<file path="src/rtl/usb_sie_rx_if.sv">
// usb_sie_rx_if: UTMI receive byte stream from the UTM to the SIE receive decoder.
//   rx_active : receive in progress (SYNC seen until EOP)
//   rx_valid  : rx_data carries a valid byte this cycle
//   rx_error  : bit-stuff, EOP or alignment error reported by the UTM
//   rx_data   : received byte, LSB first on the wire
// master = UTM side (drives the stream), slave = SIE side (consumes it).
interface usb_sie_rx_if;
    logic       rx_active;
    logic       rx_valid;
    logic       rx_error;
    logic [7:0] rx_data;

    modport master (output rx_active, output rx_valid, output rx_error, output rx_data);
    modport slave  (input  rx_active, input  rx_valid, input  rx_error, input  rx_data);
endinterface

</file>
<file path="src/rtl/usb_sie_rx.sv">
// usb_sie_rx: receive-side packet decoder of the USB FS Serial Interface Engine.
// Consumes the UTMI receive byte stream, checks the PID, extracts token and SOF
// fields, checks CRC5/CRC16, strips the CRC bytes from data payloads and issues
// one end-of-packet status pulse per packet.
//
// Ports:
//   clk, rst          clock, synchronous active-high reset
//   utmi              UTMI receive stream (slave modport)
//   pid               PID[3:0] of the current/last packet
//   addr, endp        token address / endpoint
//   frame_num         SOF frame number
//   tok_valid         pulse: good IN/OUT/SETUP token
//   sof_valid         pulse: good SOF
//   hs_valid          pulse: good ACK/NAK/STALL
//   pl_data, pl_valid payload byte stream (CRC bytes never forwarded)
//   pkt_end, pkt_ok   end-of-packet pulse and its "fully valid" qualifier
//   err_pid, err_crc, err_len, err_rx   per-packet sticky error flags
//
// state   | meaning
// --------+--------------------------------------------------------------
// S_IDLE  | waiting for rx_active to rise
// S_PID   | packet open, waiting for the PID byte
// S_TOK   | collecting the two token/SOF bytes, CRC5 running
// S_DATA  | collecting payload + CRC16 bytes, 2-byte delay line
// S_EXTRA | packet body complete; any further byte is a length error
module usb_sie_rx #(
    parameter int MAX_DATA_LEN = 1023
) (
    input  logic         clk,
    input  logic         rst,
    usb_sie_rx_if.slave  utmi,
    output logic [3:0]   pid,
    output logic [6:0]   addr,
    output logic [3:0]   endp,
    output logic [10:0]  frame_num,
    output logic         tok_valid,
    output logic         sof_valid,
    output logic         hs_valid,
    output logic [7:0]   pl_data,
    output logic         pl_valid,
    output logic         pkt_end,
    output logic         pkt_ok,
    output logic         err_pid,
    output logic         err_crc,
    output logic         err_len,
    output logic         err_rx
);

    localparam int              CW      = $clog2(MAX_DATA_LEN + 4);
    localparam logic [CW-1:0]   CNT_LIM = CW'(MAX_DATA_LEN + 2);

    localparam logic [3:0] PID_OUT   = 4'b0001;
    localparam logic [3:0] PID_IN    = 4'b1001;
    localparam logic [3:0] PID_SOF   = 4'b0101;
    localparam logic [3:0] PID_SETUP = 4'b1101;
    localparam logic [3:0] PID_DATA0 = 4'b0011;
    localparam logic [3:0] PID_DATA1 = 4'b1011;
    localparam logic [3:0] PID_ACK   = 4'b0010;
    localparam logic [3:0] PID_NAK   = 4'b1010;
    localparam logic [3:0] PID_STALL = 4'b1110;

    localparam logic [4:0]  CRC5_RES  = 5'b01100;
    localparam logic [15:0] CRC16_RES = 16'h800D;

    typedef enum logic [2:0] {S_IDLE, S_PID, S_TOK, S_DATA, S_EXTRA} state_t;

    state_t          st, st_nxt;
    logic            act_d;
    logic [CW-1:0]   cnt;
    logic [4:0]      crc5;
    logic [15:0]     crc16;
    logic [7:0]      b1;
    logic [7:0]      d0, d1;

    logic            rise, acc, pid_byte, eop, in_pkt;
    logic            pid_bad, len_bad, crc16_bad, eop_ok;
    logic [4:0]      crc5_nxt;
    logic [15:0]     crc16_nxt;

    function automatic logic is_tok(input logic [3:0] p);
        return (p == PID_OUT) || (p == PID_IN) || (p == PID_SETUP);
    endfunction

    function automatic logic is_data(input logic [3:0] p);
        return (p == PID_DATA0) || (p == PID_DATA1);
    endfunction

    function automatic logic is_hs(input logic [3:0] p);
        return (p == PID_ACK) || (p == PID_NAK) || (p == PID_STALL);
    endfunction

    function automatic state_t pid_next(input logic [3:0] p, input logic bad);
        if (bad)
            return S_EXTRA;
        else if (is_tok(p) || (p == PID_SOF))
            return S_TOK;
        else if (is_data(p))
            return S_DATA;
        else
            return S_EXTRA;
    endfunction

    // Serial CRCs with the register MSB aligned to the polynomial top term;
    // bits are fed LSB first, matching wire order.
    function automatic logic [4:0] crc5_byte(input logic [4:0] c, input logic [7:0] d);
        logic [4:0] r;
        r = c;
        for (int i = 0; i < 8; i++) begin
            if (d[i] ^ r[4])
                r = {r[3:0], 1'b0} ^ 5'h05;
            else
                r = {r[3:0], 1'b0};
        end
        return r;
    endfunction

    function automatic logic [15:0] crc16_byte(input logic [15:0] c, input logic [7:0] d);
        logic [15:0] r;
        r = c;
        for (int i = 0; i < 8; i++) begin
            if (d[i] ^ r[15])
                r = {r[14:0], 1'b0} ^ 16'h8005;
            else
                r = {r[14:0], 1'b0};
        end
        return r;
    endfunction

    assign rise     = utmi.rx_active & ~act_d;
    assign acc      = utmi.rx_valid & utmi.rx_active;
    // A PID byte arriving in the same cycle as the rx_active rise is still decoded.
    assign pid_byte = acc && ((st == S_PID) || ((st == S_IDLE) && rise));
    assign eop      = (st != S_IDLE) && !utmi.rx_active;
    assign in_pkt   = (st != S_IDLE) || rise;

    assign crc5_nxt  = crc5_byte(crc5, utmi.rx_data);
    assign crc16_nxt = crc16_byte(crc16, utmi.rx_data);

    always_ff @(posedge clk) begin
        if (rst)
            st <= S_IDLE;
        else
            st <= st_nxt;
    end

    always_comb begin
        st_nxt    = st;
        pid_bad   = (utmi.rx_data[7:4] != ~utmi.rx_data[3:0]) ||
                    !(is_tok(utmi.rx_data[3:0]) || (utmi.rx_data[3:0] == PID_SOF) ||
                      is_data(utmi.rx_data[3:0]) || is_hs(utmi.rx_data[3:0]));
        len_bad   = 1'b0;
        crc16_bad = 1'b0;

        case (st)
            S_IDLE: begin
                if (rise)
                    st_nxt = pid_byte ? pid_next(utmi.rx_data[3:0], pid_bad) : S_PID;
            end
            S_PID: begin
                len_bad = 1'b1;
                if (!utmi.rx_active)
                    st_nxt = S_IDLE;
                else if (acc)
                    st_nxt = pid_next(utmi.rx_data[3:0], pid_bad);
            end
            S_TOK: begin
                len_bad = 1'b1;
                if (!utmi.rx_active)
                    st_nxt = S_IDLE;
                else if (acc && (cnt == CW'(1)))
                    st_nxt = S_EXTRA;
            end
            S_DATA: begin
                len_bad   = (cnt < CW'(2));
                crc16_bad = (cnt >= CW'(2)) && (crc16 != CRC16_RES);
                if (!utmi.rx_active)
                    st_nxt = S_IDLE;
            end
            S_EXTRA: begin
                if (!utmi.rx_active)
                    st_nxt = S_IDLE;
            end
            default: st_nxt = S_IDLE;
        endcase

        eop_ok = !(err_pid || err_crc || err_len || err_rx || len_bad || crc16_bad ||
                   utmi.rx_error);
    end

    always_ff @(posedge clk) begin
        if (rst) begin
            // act_d resets high so a packet already in flight at reset release is ignored.
            act_d     <= 1'b1;
            cnt       <= '0;
            crc5      <= 5'h1F;
            crc16     <= 16'hFFFF;
            b1        <= '0;
            d0        <= '0;
            d1        <= '0;
            pid       <= '0;
            addr      <= '0;
            endp      <= '0;
            frame_num <= '0;
            tok_valid <= 1'b0;
            sof_valid <= 1'b0;
            hs_valid  <= 1'b0;
            pl_data   <= '0;
            pl_valid  <= 1'b0;
            pkt_end   <= 1'b0;
            pkt_ok    <= 1'b0;
            err_pid   <= 1'b0;
            err_crc   <= 1'b0;
            err_len   <= 1'b0;
            err_rx    <= 1'b0;
        end else begin
            act_d     <= utmi.rx_active;
            tok_valid <= 1'b0;
            sof_valid <= 1'b0;
            hs_valid  <= 1'b0;
            pl_valid  <= 1'b0;
            pkt_end   <= 1'b0;
            pkt_ok    <= 1'b0;

            if (rise) begin
                err_pid <= 1'b0;
                err_crc <= 1'b0;
                err_len <= 1'b0;
                err_rx  <= 1'b0;
            end

            if (pid_byte) begin
                pid     <= utmi.rx_data[3:0];
                err_pid <= pid_bad;
                cnt     <= '0;
                crc5    <= 5'h1F;
                crc16   <= 16'hFFFF;
            end

            if (acc && (st == S_TOK)) begin
                crc5 <= crc5_nxt;
                cnt  <= cnt + CW'(1);
                if (cnt == '0) begin
                    b1 <= utmi.rx_data;
                end else begin
                    if (is_tok(pid)) begin
                        addr <= b1[6:0];
                        endp <= {utmi.rx_data[2:0], b1[7]};
                    end else begin
                        frame_num <= {utmi.rx_data[2:0], b1};
                    end
                    if (crc5_nxt != CRC5_RES)
                        err_crc <= 1'b1;
                end
            end

            if (acc && (st == S_DATA)) begin
                crc16 <= crc16_nxt;
                if (cnt <= CNT_LIM)
                    cnt <= cnt + CW'(1);
                if (cnt >= CNT_LIM) begin
                    // Overlong packet: CRC keeps running but the byte is dropped.
                    err_len <= 1'b1;
                end else begin
                    d0 <= utmi.rx_data;
                    d1 <= d0;
                    if (cnt >= CW'(2)) begin
                        pl_data  <= d1;
                        pl_valid <= 1'b1;
                    end
                end
            end

            if (acc && (st == S_EXTRA))
                err_len <= 1'b1;

            if (eop) begin
                pkt_end   <= 1'b1;
                pkt_ok    <= eop_ok;
                tok_valid <= eop_ok && is_tok(pid);
                sof_valid <= eop_ok && (pid == PID_SOF);
                hs_valid  <= eop_ok && is_hs(pid);
                if (len_bad)
                    err_len <= 1'b1;
                if (crc16_bad)
                    err_crc <= 1'b1;
            end

            if (utmi.rx_error && in_pkt)
                err_rx <= 1'b1;
        end
    end

endmodule

</file>
<file path="src/flat_wrapper.sv">
// flat-port wrapper written by rule: the top's interface ports become plain ports
module usb_sie_rx_flat 
#(
    parameter int MAX_DATA_LEN = 1023
)
  (clk, rst, pid, addr, endp, frame_num, tok_valid, sof_valid, hs_valid, pl_data, pl_valid, pkt_end, pkt_ok, err_pid, err_crc, err_len, err_rx, utmi_rx_active, utmi_rx_valid, utmi_rx_error, utmi_rx_data);
  usb_sie_rx_if utmi_i ();
  input  logic clk;
  input  logic rst;
  output logic [3:0] pid;
  output logic [6:0] addr;
  output logic [3:0] endp;
  output logic [10:0] frame_num;
  output logic tok_valid;
  output logic sof_valid;
  output logic hs_valid;
  output logic [7:0] pl_data;
  output logic pl_valid;
  output logic pkt_end;
  output logic pkt_ok;
  output logic err_pid;
  output logic err_crc;
  output logic err_len;
  output logic err_rx;
  input wire logic [$bits(utmi_i.rx_active)-1:0] utmi_rx_active;
  input wire logic [$bits(utmi_i.rx_valid)-1:0] utmi_rx_valid;
  input wire logic [$bits(utmi_i.rx_error)-1:0] utmi_rx_error;
  input wire logic [$bits(utmi_i.rx_data)-1:0] utmi_rx_data;
  assign utmi_i.rx_active = utmi_rx_active;
  assign utmi_i.rx_valid = utmi_rx_valid;
  assign utmi_i.rx_error = utmi_rx_error;
  assign utmi_i.rx_data = utmi_rx_data;
  usb_sie_rx #(.MAX_DATA_LEN(MAX_DATA_LEN)) u_core (.clk(clk), .rst(rst), .utmi(utmi_i), .pid(pid), .addr(addr), .endp(endp), .frame_num(frame_num), .tok_valid(tok_valid), .sof_valid(sof_valid), .hs_valid(hs_valid), .pl_data(pl_data), .pl_valid(pl_valid), .pkt_end(pkt_end), .pkt_ok(pkt_ok), .err_pid(err_pid), .err_crc(err_crc), .err_len(err_len), .err_rx(err_rx));
endmodule
</file>
<file path="config.mk">
export PLATFORM = ihp-sg13g2
export DESIGN_NAME = usb_sie_rx_flat
export DESIGN_NICKNAME = d
export VERILOG_FILES = /design/src/rtl/usb_sie_rx_if.sv /design/src/rtl/usb_sie_rx.sv /design/src/flat_wrapper.sv
export SDC_FILE = /design/constraint.sdc
export NUM_CORES = 1
export LEC_CHECK = 0
export BUFFER_PORTS_ARGS = -buffer_cell sg13g2_buf_1
export CORE_ASPECT_RATIO = 0.7
export CORE_MARGIN = 30
export CORE_UTILIZATION = 53
export DETAILED_ROUTE_END_ITERATION = 8
export GPL_ROUTABILITY_DRIVEN = 0
export PLACE_DENSITY = 0.78
export SLEW_MARGIN = 20
export SYNTH_ARGS = -nofsm -noshare
export SYNTH_HDL_FRONTEND = slang
export SYNTH_SLANG_ARGS = --single-unit
export TNS_END_PERCENT = 5
</file>
<file path="constraint.sdc">
create_clock -name clk -period 1.3 [get_ports clk]
set_clock_uncertainty 0.1 [all_clocks]
set_input_delay 0.13 -clock clk [delete_from_list [all_inputs] [get_ports clk]]
set_output_delay 0.13 -clock clk [all_outputs]
set_load 0.02 [all_outputs]
</file>
==> impl_metrics.csv, run 1 <==
group,metric,value,unit
timing,rsz0062_at_grt,"yes",
yosys,synth_area,9800,sq um
timing,worst_pin_slew,0.289,ns
global_route,grt_max_degree,17,
floorplanning,die_area,38700,sq um
route,firstDrtPassIters,5,
clock_tree,numCtsBuffers,17,
floorplanning,core,18400,sq um
floorplanning,tap_cells,0,
placed_design,port_buffers,56,
final_layout,area_growth_syn_to_layout,30.5,%
placed_design,dp_slack,-0.129,ns
final_layout,finalNonFillerCells,890,
pwr,p_total,7.72,mW
floorplanning,fp.dieH,174,um
critical_path,path_class,"reg2reg",
route,drt-metal2-wl,11700,um
route,avgViaCountPerCell,5.61,
floorplanning,die_w,222,um
yosys,yosysWarnings,1,
yosys,syn_avg_cell_area,16.4,sq um
route,top_layer,"Metal5",
clock_tree,cts_max_level,4,
final_layout,drive_gt1_share,10.3,%
route,metal3_wirelength,9410,um
final_layout,fin_util,69.5,%
placed_design,place_area,11600,sq um
timing,fin_crit_sh,114,%
global_route,grt_antenna_before_repair,0,
global_route,grt_overflow,0,
route,dr.first_iter.drc_count,330,
clock_tree,cts.sinks,104,
timing,slew_viol_final,0,
placed_design,dp_hpwl,16700,um
placed_design,dp.cells,848,
critical_path,worstPathRequired,1.37,ns
global_route,grt_first_pass_wirelength,33700,um
timing,post-route-min-period,1.48,ns
clock_tree,clk_path_buf_depth,2,
critical_path,cp-start-kind,"flop",
clock_tree,path_clk_slew,0.03,ns
global_route,grt_pass1_vias,5057,
timing,max_slew_margin,88.5,%
job,drv_cap,0,
final_layout,final_nets,890,
run_status,status,"complete, but fails checks",
timing,max_freq,678,MHz
pwr,p_per_area,604,nW/um^2
route,routedWlPerCell,24.6,um
pwr,irDropWorstVdd,21400,uV
route,route.metal4.wl,693,um
clock_tree,root_buffer,"buf_8",
yosys,yosys_register_bits,104,
timing,setup_viol,61,
floorplanning,rows,30,
route,vias,4992,
critical_path,worstPathArrival,1.55,ns
floorplanning,num_io_pins,57,
yosys,seq_area_frac_synth,52.0,%
floorplanning,start_util,53.2,%
route,drcViolationCount,0,
clock_tree,cts_tree,"built",
yosys,ys_types,35,
final_layout,antenna_cells,0,
yosys,synth_ff_type,"dfrbpq_1",
timing,finalHoldViolations,0,
route,drt-total-wl,21900,um
global_route,grtUsageTotal,7.55,%
route,ant_nets,0,
run_status,violations,"fanout limit, setup timing",
pwr,power_leakage,428,nW
timing,drv_fanout,1,
critical_path,crit_fanout,3,
min_path,hold_path_class,"in2reg",
timing,setup_slack,-0.176,ns
clock_tree,clock_latency,0.31,ns
critical_path,critPathCaptureType,"flop",
final_layout,fin_area,12800,sq um
yosys,syn-instance-count,598,
==> flip-flops by register name (all words and copies together) (netlist names), 3 cells and up <==
name and cells:
u_core.pid 4, u_core.addr 7, u_core.crc16 16, u_core.d0 8
u_core.b1 8, u_core.frame_num 11, u_core.crc5 5, u_core.pl_data 8
u_core.st 3, u_core.cnt 11, u_core.d1 8, u_core.endp 4
==> per-stage QoR <==
stage | hold slack (ns) | TNS, ns
floorplan | 0.144 | -1.03
global placement | 0.184 | -1.92
detailed placement | 0.192 | -5.42
CTS | 0.00639 | -3.67
global route | 0.0294 | -11.37
finish | 0.0351 | -3.89
==> worst paths after layout <==
| check | from | end | slack (ns) | cells past startpoint |
|---|---|---|---|---|
| max | u_core.cnt[7] | u_core.cnt[10] | -0.18 | 8 |
| max reg2reg | u_core.cnt[7] | u_core.cnt[10] | -0.18 | 8 |
| min reg2reg | u_core.d1[6] | u_core.pl_data[6] | 0.19 | 2 |
| min | utmi_rx_active | u_core.err_len | 0.04 | 3 |
==> critical path, stage by stage, from the launching register on <==
cell and delay, ns:
dfrbpq_2 0.19, nor4_2 0.17, buf_1 0.12, nand3_1 0.16, a21oi_2 0.15, buf_2 0.13
nand4_1 0.14, nand2b_1 0.13, a21oi_1 0.07
==> cell usage in the layout, fill, tap and decap left out, types with 3 or more instances in the layout <==
cell      netlist  final
dfrbpq_2        0      4
nand4_1         5      5
buf_4           3      3
a221oi_1        3      3
xor2_1         14     14
tiehi           1    104
or4_1           3      3
nor2b_1         5      4
a21o_1          3      3
and2_1         19     18
nor4_2          1      3
nand2b_1       19     19
mux2_1         16     16
or2_1           3      3
nand2_1       106     96
a22oi_1         4      4
buf_16          0     16
dfrbpq_1      104    100
nor3_1          9      9
a21oi_2         0      9
nor2_1         40     39
nand3_1        11     11
xnor2_1        28     28
buf_2          18     29
and3_1          6      6
buf_8           1      8
nand3b_1        6      6
inv_1          14     22
nand2_2         1     11
o21ai_1        41     41
nor4_1         11      9
buf_1          27    172
a21oi_1        68     59
==> area by class of cell <==
type / instances / area [sq um]
fillers: 862 / 5610
flip-flops and latches: 104 / 5100
multi-input cells: 430 / 4310
repair buffers: 206 / 1700
clock buffers: 24 / 800
tie cells: 104 / 755
inverters: 14 / 76.2
clock inverters: 8 / 43.5
==> kinds of logic after synthesis <==
group	after synthesis	synth area share [%]
flops	104	52.0
compound gates	119	11.4
xor+xnor	42	6.22
buf+inv	63	5.13
other cells	1	0.0741
simple gates	253	22.2
mux	16	2.96
==> cell usage after synthesis (2+ instances only) <==
cell type / number / area [sq um]
or2_1: 3 / 27.2
a21oi_1: 68 / 617
dfrbpq_1: 104 / 5090
or4_1: 3 / 43.5
nor2_1: 40 / 290
nand2b_1: 19 / 172
o21ai_1: 41 / 372
mux2_1: 16 / 290
and2_1: 19 / 172
nor3_2: 2 / 32.7
nor3_1: 9 / 81.6
a221oi_1: 3 / 43.5
buf_1: 27 / 196
buf_2: 18 / 163
xor2_1: 14 / 203
buf_4: 3 / 43.5
xnor2_1: 28 / 406
nor2b_1: 5 / 45.4
and3_1: 6 / 76.2
nor4_1: 11 / 120
inv_1: 14 / 76.2
and4_1: 3 / 43.5
nand2_1: 106 / 769
a22oi_1: 4 / 43.4
nand3_1: 11 / 99.8
a21o_1: 3 / 38.1
nand3b_1: 6 / 76.2
nand4_1: 5 / 54.4
==> timing repair <==
action                                  in CTS  in global routing
pin swaps                                   26                 13
hold buffers                                 2                  0
cloned                                       0                  0
setup buffers                                6                  2
hold endpoints to repair                     2                  0
endpoints found under the setup margin      75                 92
resized for setup                           17                 35
==> layer usage <==
metal,vias up,track usage (%)
Metal1,2558,-
Metal5,-,0.0816
Metal2,2251,18.6
Metal4,11,0.0334
Metal3,172,12.1
==> power breakdown <==
| group | internal (mW) | total [mW] | switching, mW |
|---|---|---|---|
| clock | 1.92 | 2.90 | 0.979 |
| sequential | 4.28 | 4.30 | 0.0195 |
| combinational | 0.203 | 0.517 | 0.314 |
Power figures use the tool's default switching activity.
==> run 2, diff against run 1 <==
Settings changed: CORE_UTILIZATION 53 to 59, PLACE_DENSITY 0.78 to 0.82.
Clock period 1.3 ns to 1.6 ns, I/O delays scaled along.
==> run 2 against run 1 <==
The flow finishes with violations (fanout limit). Combinational power down 25%. Critical path depth unchanged. First-iteration DRC count up 12%. Flip-flop and latch count unchanged. Non-clock buffer count down 64. Sequential power down 19%. Die area down 7.1%. Clock power down 21%. Global-route usage up 0.23 points. Critical path type unchanged. Largest power group unchanged.
==> impl_metrics.csv, run 2 (synthesis results as in run 1) <==
group,metric,value,unit
critical_path,worstPathRequired,1.67,ns
route,drcViolationCount,0,
final_layout,ff_latch_area,5100,sq um
route,metal3_wirelength,8820,um
clock_tree,cts.sinks,104,
final_layout,fin_util,74.0,%
critical_path,slowest_delay,0.19,ns
pwr,p_seq_share,56.6,%
pwr,power.switching,1.03,mW
final_layout,area_growth_syn_to_layout,22.8,%
placed_design,place_area,11100,sq um
floorplanning,num_io_pins,57,
pwr,power_leakage,327,nW
route,vias,4713,
route,ant_nets,0,
final_layout,top_regs,"u_core.crc16: 16 flops, u_core.cnt: 11 flops, u_core.frame_num: 11 flops",
critical_path,crit_fanout,5,
route,drt-metal2-wl,11100,um
global_route,grt_first_pass_wirelength,32100,um
route,routedWlPerCell,25.1,um
pwr,combPwrFrac,6.3,%
global_route,grtUsageTotal,7.78,%
pwr,swShare,16.7,%
placed_design,dp_hpwl,16300,um
timing,drv_fanout,1,
route,avgViaCountPerCell,5.75,
pwr,p_int,5.13,mW
timing,rsz0062_at_grt,"yes",
global_route,grt_pass1_vias,4804,
timing,finalHoldViolations,0,
run_status,violations,"fanout limit",
pwr,p_total,6.16,mW
final_layout,final_nets,826,
clock_tree,numCtsBuffers,17,
pwr,p_clk_share,37.1,%
final_layout,multi_input_comb_area,4210,sq um
route,route.metal4.wl,615,um
clock_tree,root_buffer,"buf_8",
route,firstDrtPassIters,4,
global_route,grt_max_degree,17,
timing,max_freq,647,MHz
critical_path,cp-start-kind,"flop",
final_layout,antenna_cells,0,
clock_tree,clk_path_buf_depth,2,
clock_tree,cts_max_level,4,
floorplanning,start_util,60.3,%
clock_tree,clock_latency,0.31,ns
final_layout,mostFrequentLayoutCell,"buf_1",
placed_design,dp.cells,789,
timing,setup_tns,0,ns
route,dr.first_iter.drc_count,368,
timing,slew_viol_final,0,
floorplanning,fp.dieH,168,um
final_layout,drive_gt1_share,5.37,%
final_layout,largest_reg_flops,16,
placed_design,dp_slack,0.0316,ns
global_route,grt_antenna_before_repair,0,
final_layout,layout_common_cells,"buf_1, nand2_1, tiehi, dfrbpq_1, a21oi_1",
final_layout,fillers,759,
route,top_layer,"Metal4",
final_layout,finalNonFillerCells,819,
route,drt-total-wl,20600,um
run_status,status,"complete, but fails checks",
clock_tree,cts_tree,"built",
placed_design,port_buffers,56,
timing,worst_pin_slew,0.273,ns
pwr,p_per_area,512,nW/um^2
critical_path,crit_chain,"nor4_2, buf_1, nand4_1, buf_2, nor3_2, buf_2, nand2_1, a21oi_2",
critical_path,worstPathArrival,1.62,ns
timing,fin_crit_sh,96.5,%
timing,holdWs,0.0805,ns
global_route,grt_overflow,0,
floorplanning,rows,28,
critical_path,cpMaxStageDelayCell,"nor3_2",
floorplanning,die_area,35900,sq um
floorplanning,die_w,214,um
critical_path,path_class,"reg2reg",
floorplanning,core,16300,sq um
critical_path,critPathMostFrequentCell,"buf_2",
floorplanning,tap_cells,0,
final_layout,regMostFlops,"u_core.crc16",
min_path,hold_path_class,"in2reg",
timing,setup_viol,0,
job,drv_cap,0,
timing,max_slew_margin,89.1,%
clock_tree,path_clk_slew,0.03,ns
timing,post-route-min-period,1.54,ns
timing,setup_slack,0.0554,ns
final_layout,fin_area,12000,sq um
pwr,irDropWorstVdd,9540,uV
critical_path,critPathCaptureType,"flop",
## run 2: changes by cell type in the layout (fill, tap and decap cells not counted), sizes merged
| cell | delta |
|---|---|
| buf | -71 |
## run 2: final timing paths
| kind | from | endpoint | slack, ns | depth (start not counted) |
|---|---|---|---|---|
| max | u_core.cnt[7] | u_core.b1[7] | 0.06 | 8 |
| min | utmi_rx_data[1] | u_core.frame_num[9] | 0.08 | 3 |
| max reg2reg | u_core.cnt[7] | u_core.b1[7] | 0.06 | 8 |
| min reg2reg | u_core.d0[7] | u_core.d1[7] | 0.19 | 2 |
## run 2: critical path, delay by kind of cell (launching register included)
kind                   cells  cell delay, ns
buffers and inverters      3            0.43
DFF                        1            0.18
AOI/OAI and AO/OA          1            0.09
and+or+nand+nor            4            0.61
## run 2: power groups by stage
stage          clock [mW]  combinational (mW)  sequential (mW)
5_1_grt              2.41               0.422             3.49
4_1_cts              2.31               0.373             3.49
3_5_place_dp            0               0.367             3.52
6_report             2.28               0.387             3.49
3_3_place_gp            0               0.357             3.52
2_1_floorplan           0               0.263             3.53
## run 2: area by class of cell
class / count / area share (%)
clock buffers: 17 / 6.23
clock inverters: 8 / 0.362
inverters: 14 / 0.633
multi-input cells: 430 / 35.0
flip-flops and latches: 104 / 42.4
tie cells: 104 / 6.27
repair buffers: 142 / 9.17
## run 2: per-layer routing
| layer | global-route usage (%) | up-vias |
|---|---|---|
| Metal3 | 12.1 | 120 |
| Metal4 | 0 | 0 |
| Metal2 | 19.8 | 2181 |
| Metal5 | 0 | - |
| Metal1 | - | 2412 |
## run 2: timing repair
item                                    in CTS  in global routing
gates resized for setup                      1                 11
endpoints found under the setup margin       1                 37
endpoints found under the hold margin        1                  1
gates cloned                                 0                  0
pin swaps                                    1                  7
setup buffers                                0                  3
hold buffers                                 1                  1
==> run 3, diff against run 2 <==
--- a/config.mk
+++ b/config.mk
@@ -8,2 +8,3 @@
 export BUFFER_PORTS_ARGS = -buffer_cell sg13g2_buf_1
+export CAP_MARGIN = 10
 export CORE_ASPECT_RATIO = 0.7
==> constraint.sdc (replaced) <==
create_clock -name clk -period 1.6 [get_ports clk]
set_clock_uncertainty 0.1 [all_clocks]
set_input_delay 0.24 -clock clk [delete_from_list [all_inputs] [get_ports clk]]
set_output_delay 0.24 -clock clk [all_outputs]
set_load 0.02 [all_outputs]
==> run 3 against run 2 <==
The run still ends with fanout limit unresolved. Hold slack worse by 0.042 ns. Sequential share of layout area is 0.19 points higher. Final cell count is 1.1% lower. Clock power hardly changed. Register-to-register slack hardly changed. First-iteration DRC count is 13% lower. Critical path depth is 1 higher. Sequential power hardly changed. Final area is 0.48% lower. Combinational power is 2% lower.
==> impl_metrics.csv, run 3 (synthesis results as in run 1) <==
group,metric,value,unit
run_status,status,"complete, but fails checks",
run_status,violations,"fanout limit",
final_layout,top_regs,"u_core.crc16: 16 flops, u_core.cnt: 11 flops, u_core.frame_num: 11 flops",
global_route,grt_overflow,0,
critical_path,worstPathRequired,1.67,ns
route,drcViolationCount,0,
critical_path,crit_fanout,5,
final_layout,mostFrequentLayoutCell,"buf_1",
final_layout,regMostFlops,"u_core.crc16",
floorplanning,fp.dieH,168,um
pwr,irDropWorstVdd,8270,uV
timing,drv_fanout,1,
timing,fin_crit_sh,96.4,%
critical_path,path_buf_inv,4,
placed_design,port_buffers,56,
route,avgViaCountPerCell,5.78,
min_path,hold_depth,3,
critical_path,critPathMostFrequentCell,"buf_1",
critical_path,cp_num_cells,9,
timing,post-route-min-period,1.54,ns
floorplanning,core,16300,sq um
pwr,p_per_area,513,nW/um^2
floorplanning,tap_cells,0,
critical_path,worstPathArrival,1.61,ns
global_route,grt_max_degree,17,
critical_path,critPathCaptureType,"flop",
route,dr.first_iter.drc_count,322,
final_layout,multi_input_comb_area,4190,sq um
critical_path,worst_path_dominant_cell_family,"simple AND/OR/NAND/NOR gates",
pwr,power_leakage,343,nW
final_layout,final_nets,817,
clock_tree,clk_path_buf_depth,2,
global_route,grtUsageTotal,7.55,%
timing,max_freq,648,MHz
critical_path,reg2regPathDepth,9,
timing,finalHoldViolations,0,
timing,holdWs,0.0384,ns
route,drt-total-wl,20000,um
floorplanning,num_io_pins,57,
floorplanning,rows,28,
timing,slew_viol_final,0,
critical_path,regToRegStartpoint,"u_core.cnt[6]",
clock_tree,path_clk_slew,0.03,ns
clock_tree,cts.sinks,104,
critical_path,cpMaxStageDelayCell,"dfrbpq_1",
final_layout,antenna_cells,0,
route,routedWlPerCell,24.7,um
clock_tree,postCtsHoldBufs,0,
clock_tree,cts_max_level,4,
final_layout,largest_reg_flops,16,
min_path,hold_path_class,"in2reg",
route,firstDrtPassIters,5,
placed_design,dp_hpwl,15700,um
final_layout,layout_common_cells,"buf_1, nand2_1, dfrbpq_1, tiehi, a21oi_1",
floorplanning,die_w,214,um
final_layout,ff_latch_area,5090,sq um
global_route,grt_antenna_before_repair,0,
critical_path,endpoint,"u_core.b1[5]",
clock_tree,cts_tree,"built",
clock_tree,numCtsBuffers,17,
critical_path,crit_chain,"nor4_2, buf_1, nand4_1, buf_2, nor3_2, buf_8, buf_1, nand2_1, a21oi_1",
floorplanning,start_util,60.3,%
critical_path,cp-start-kind,"flop",
timing,rsz0062_at_grt,"no",
final_layout,fillers,703,
critical_path,critPathLaunch,"u_core.cnt[6]",
route,ant_nets,0,
route,vias,4680,
clock_tree,root_buffer,"buf_8",
job,drv_cap,0,
final_layout,drive_gt1_share,4.69,%
floorplanning,die_area,35900,sq um
final_layout,area_growth_syn_to_layout,22.2,%
global_route,grt_pass1_vias,4792,
clock_tree,clock_latency,0.30,ns
critical_path,path_class,"reg2reg",
timing,setup_viol,0,
critical_path,reg2reg_to,"u_core.b1[5]",
critical_path,slowest_delay,0.19,ns
critical_path,r2r_slack,0.06,ns
timing,max_slew_margin,88.5,%
global_route,grt_first_pass_wirelength,31400,um
timing,setup_tns,0,ns
timing,worst_pin_slew,0.288,ns
==> run 3: cell types whose count changed in the layout (fill, tap and decap cells not counted), sizes merged <==
cell / before / now
buf: 157 / 150
dlygate4sd3: 2 / 0
==> run 3: where the power goes <==
| group | total, mW | switching, mW | internal (mW) |
|---|---|---|---|
| Combinational | 0.378 | 0.241 | 0.137 |
| Clock | 2.27 | 0.755 | 1.51 |
| Sequential | 3.49 | 0.0159 | 3.48 |
| Total | 6.14 | 1.01 | 5.13 |
==> run 3: layout make-up <==
type / count / area share (%)
inverter: 14 / 0.637
clock buffer: 17 / 6.26
sequential: 104 / 42.6
clock inverter: 8 / 0.364
tie: 104 / 6.30
multi-input combinational: 430 / 35.0
timing repair buffer: 133 / 8.84
==> run 3: through the flow <==
| step | util [%] | setup WS (ns) | total power, mW | area (sq um) | instances |
|---|---|---|---|---|---|
| finish | 73.6 | 0.0578 | 6.14 | 12000 | 810 |
| global route | 73.6 | 0.00322 | 6.29 | 12000 | 810 |
| CTS | 73.5 | 0.00967 | 6.16 | 12000 | 809 |
| detailed placement | 68.6 | 0.0288 | 3.88 | 11200 | 784 |
| global placement | 68.6 | 0.0762 | 3.88 | 11200 | 784 |
| floorplan | - | 0.0733 | 3.79 | 10500 | 701 |
==> run 3: metal layers <==
layer / GRT usage, % / routed length, um / vias up
Metal1: - / - / 2399
Metal2: 19.2 / 10500 / 2108
Metal3: 11.6 / 8560 / 167
Metal4: 0.230 / 847 / 6
Metal5: 0 / 40 / -
==> run 3: repair_timing <==
item | 4_1_cts | 5_1_grt
gates resized for setup | 0 | 5
setup buffers | 0 | 1
endpoints found under the setup margin | 0 | 39
==> run 3: worst min path at each step <==
stage                        end  slack (ns)     startpoint
4_1_cts            u_core.err_rx        0.02  utmi_rx_error
6_report           u_core.err_rx        0.04  utmi_rx_error
3_3_place_gp   u_core.pl_data[3]        0.18   u_core.d1[3]
5_1_grt            u_core.err_rx        0.05  utmi_rx_error
3_5_place_dp        u_core.d0[1]        0.19   u_core.d0[1]
2_1_floorplan       u_core.d1[0]        0.17   u_core.d0[0]
==> run 3: worst reg2reg max path: cells and delay by family (launching register included) <==
family	cells	stage delay, ns
simple gates	4	0.54
flops	1	0.19
compound gates	1	0.08
buf+inv	4	0.50
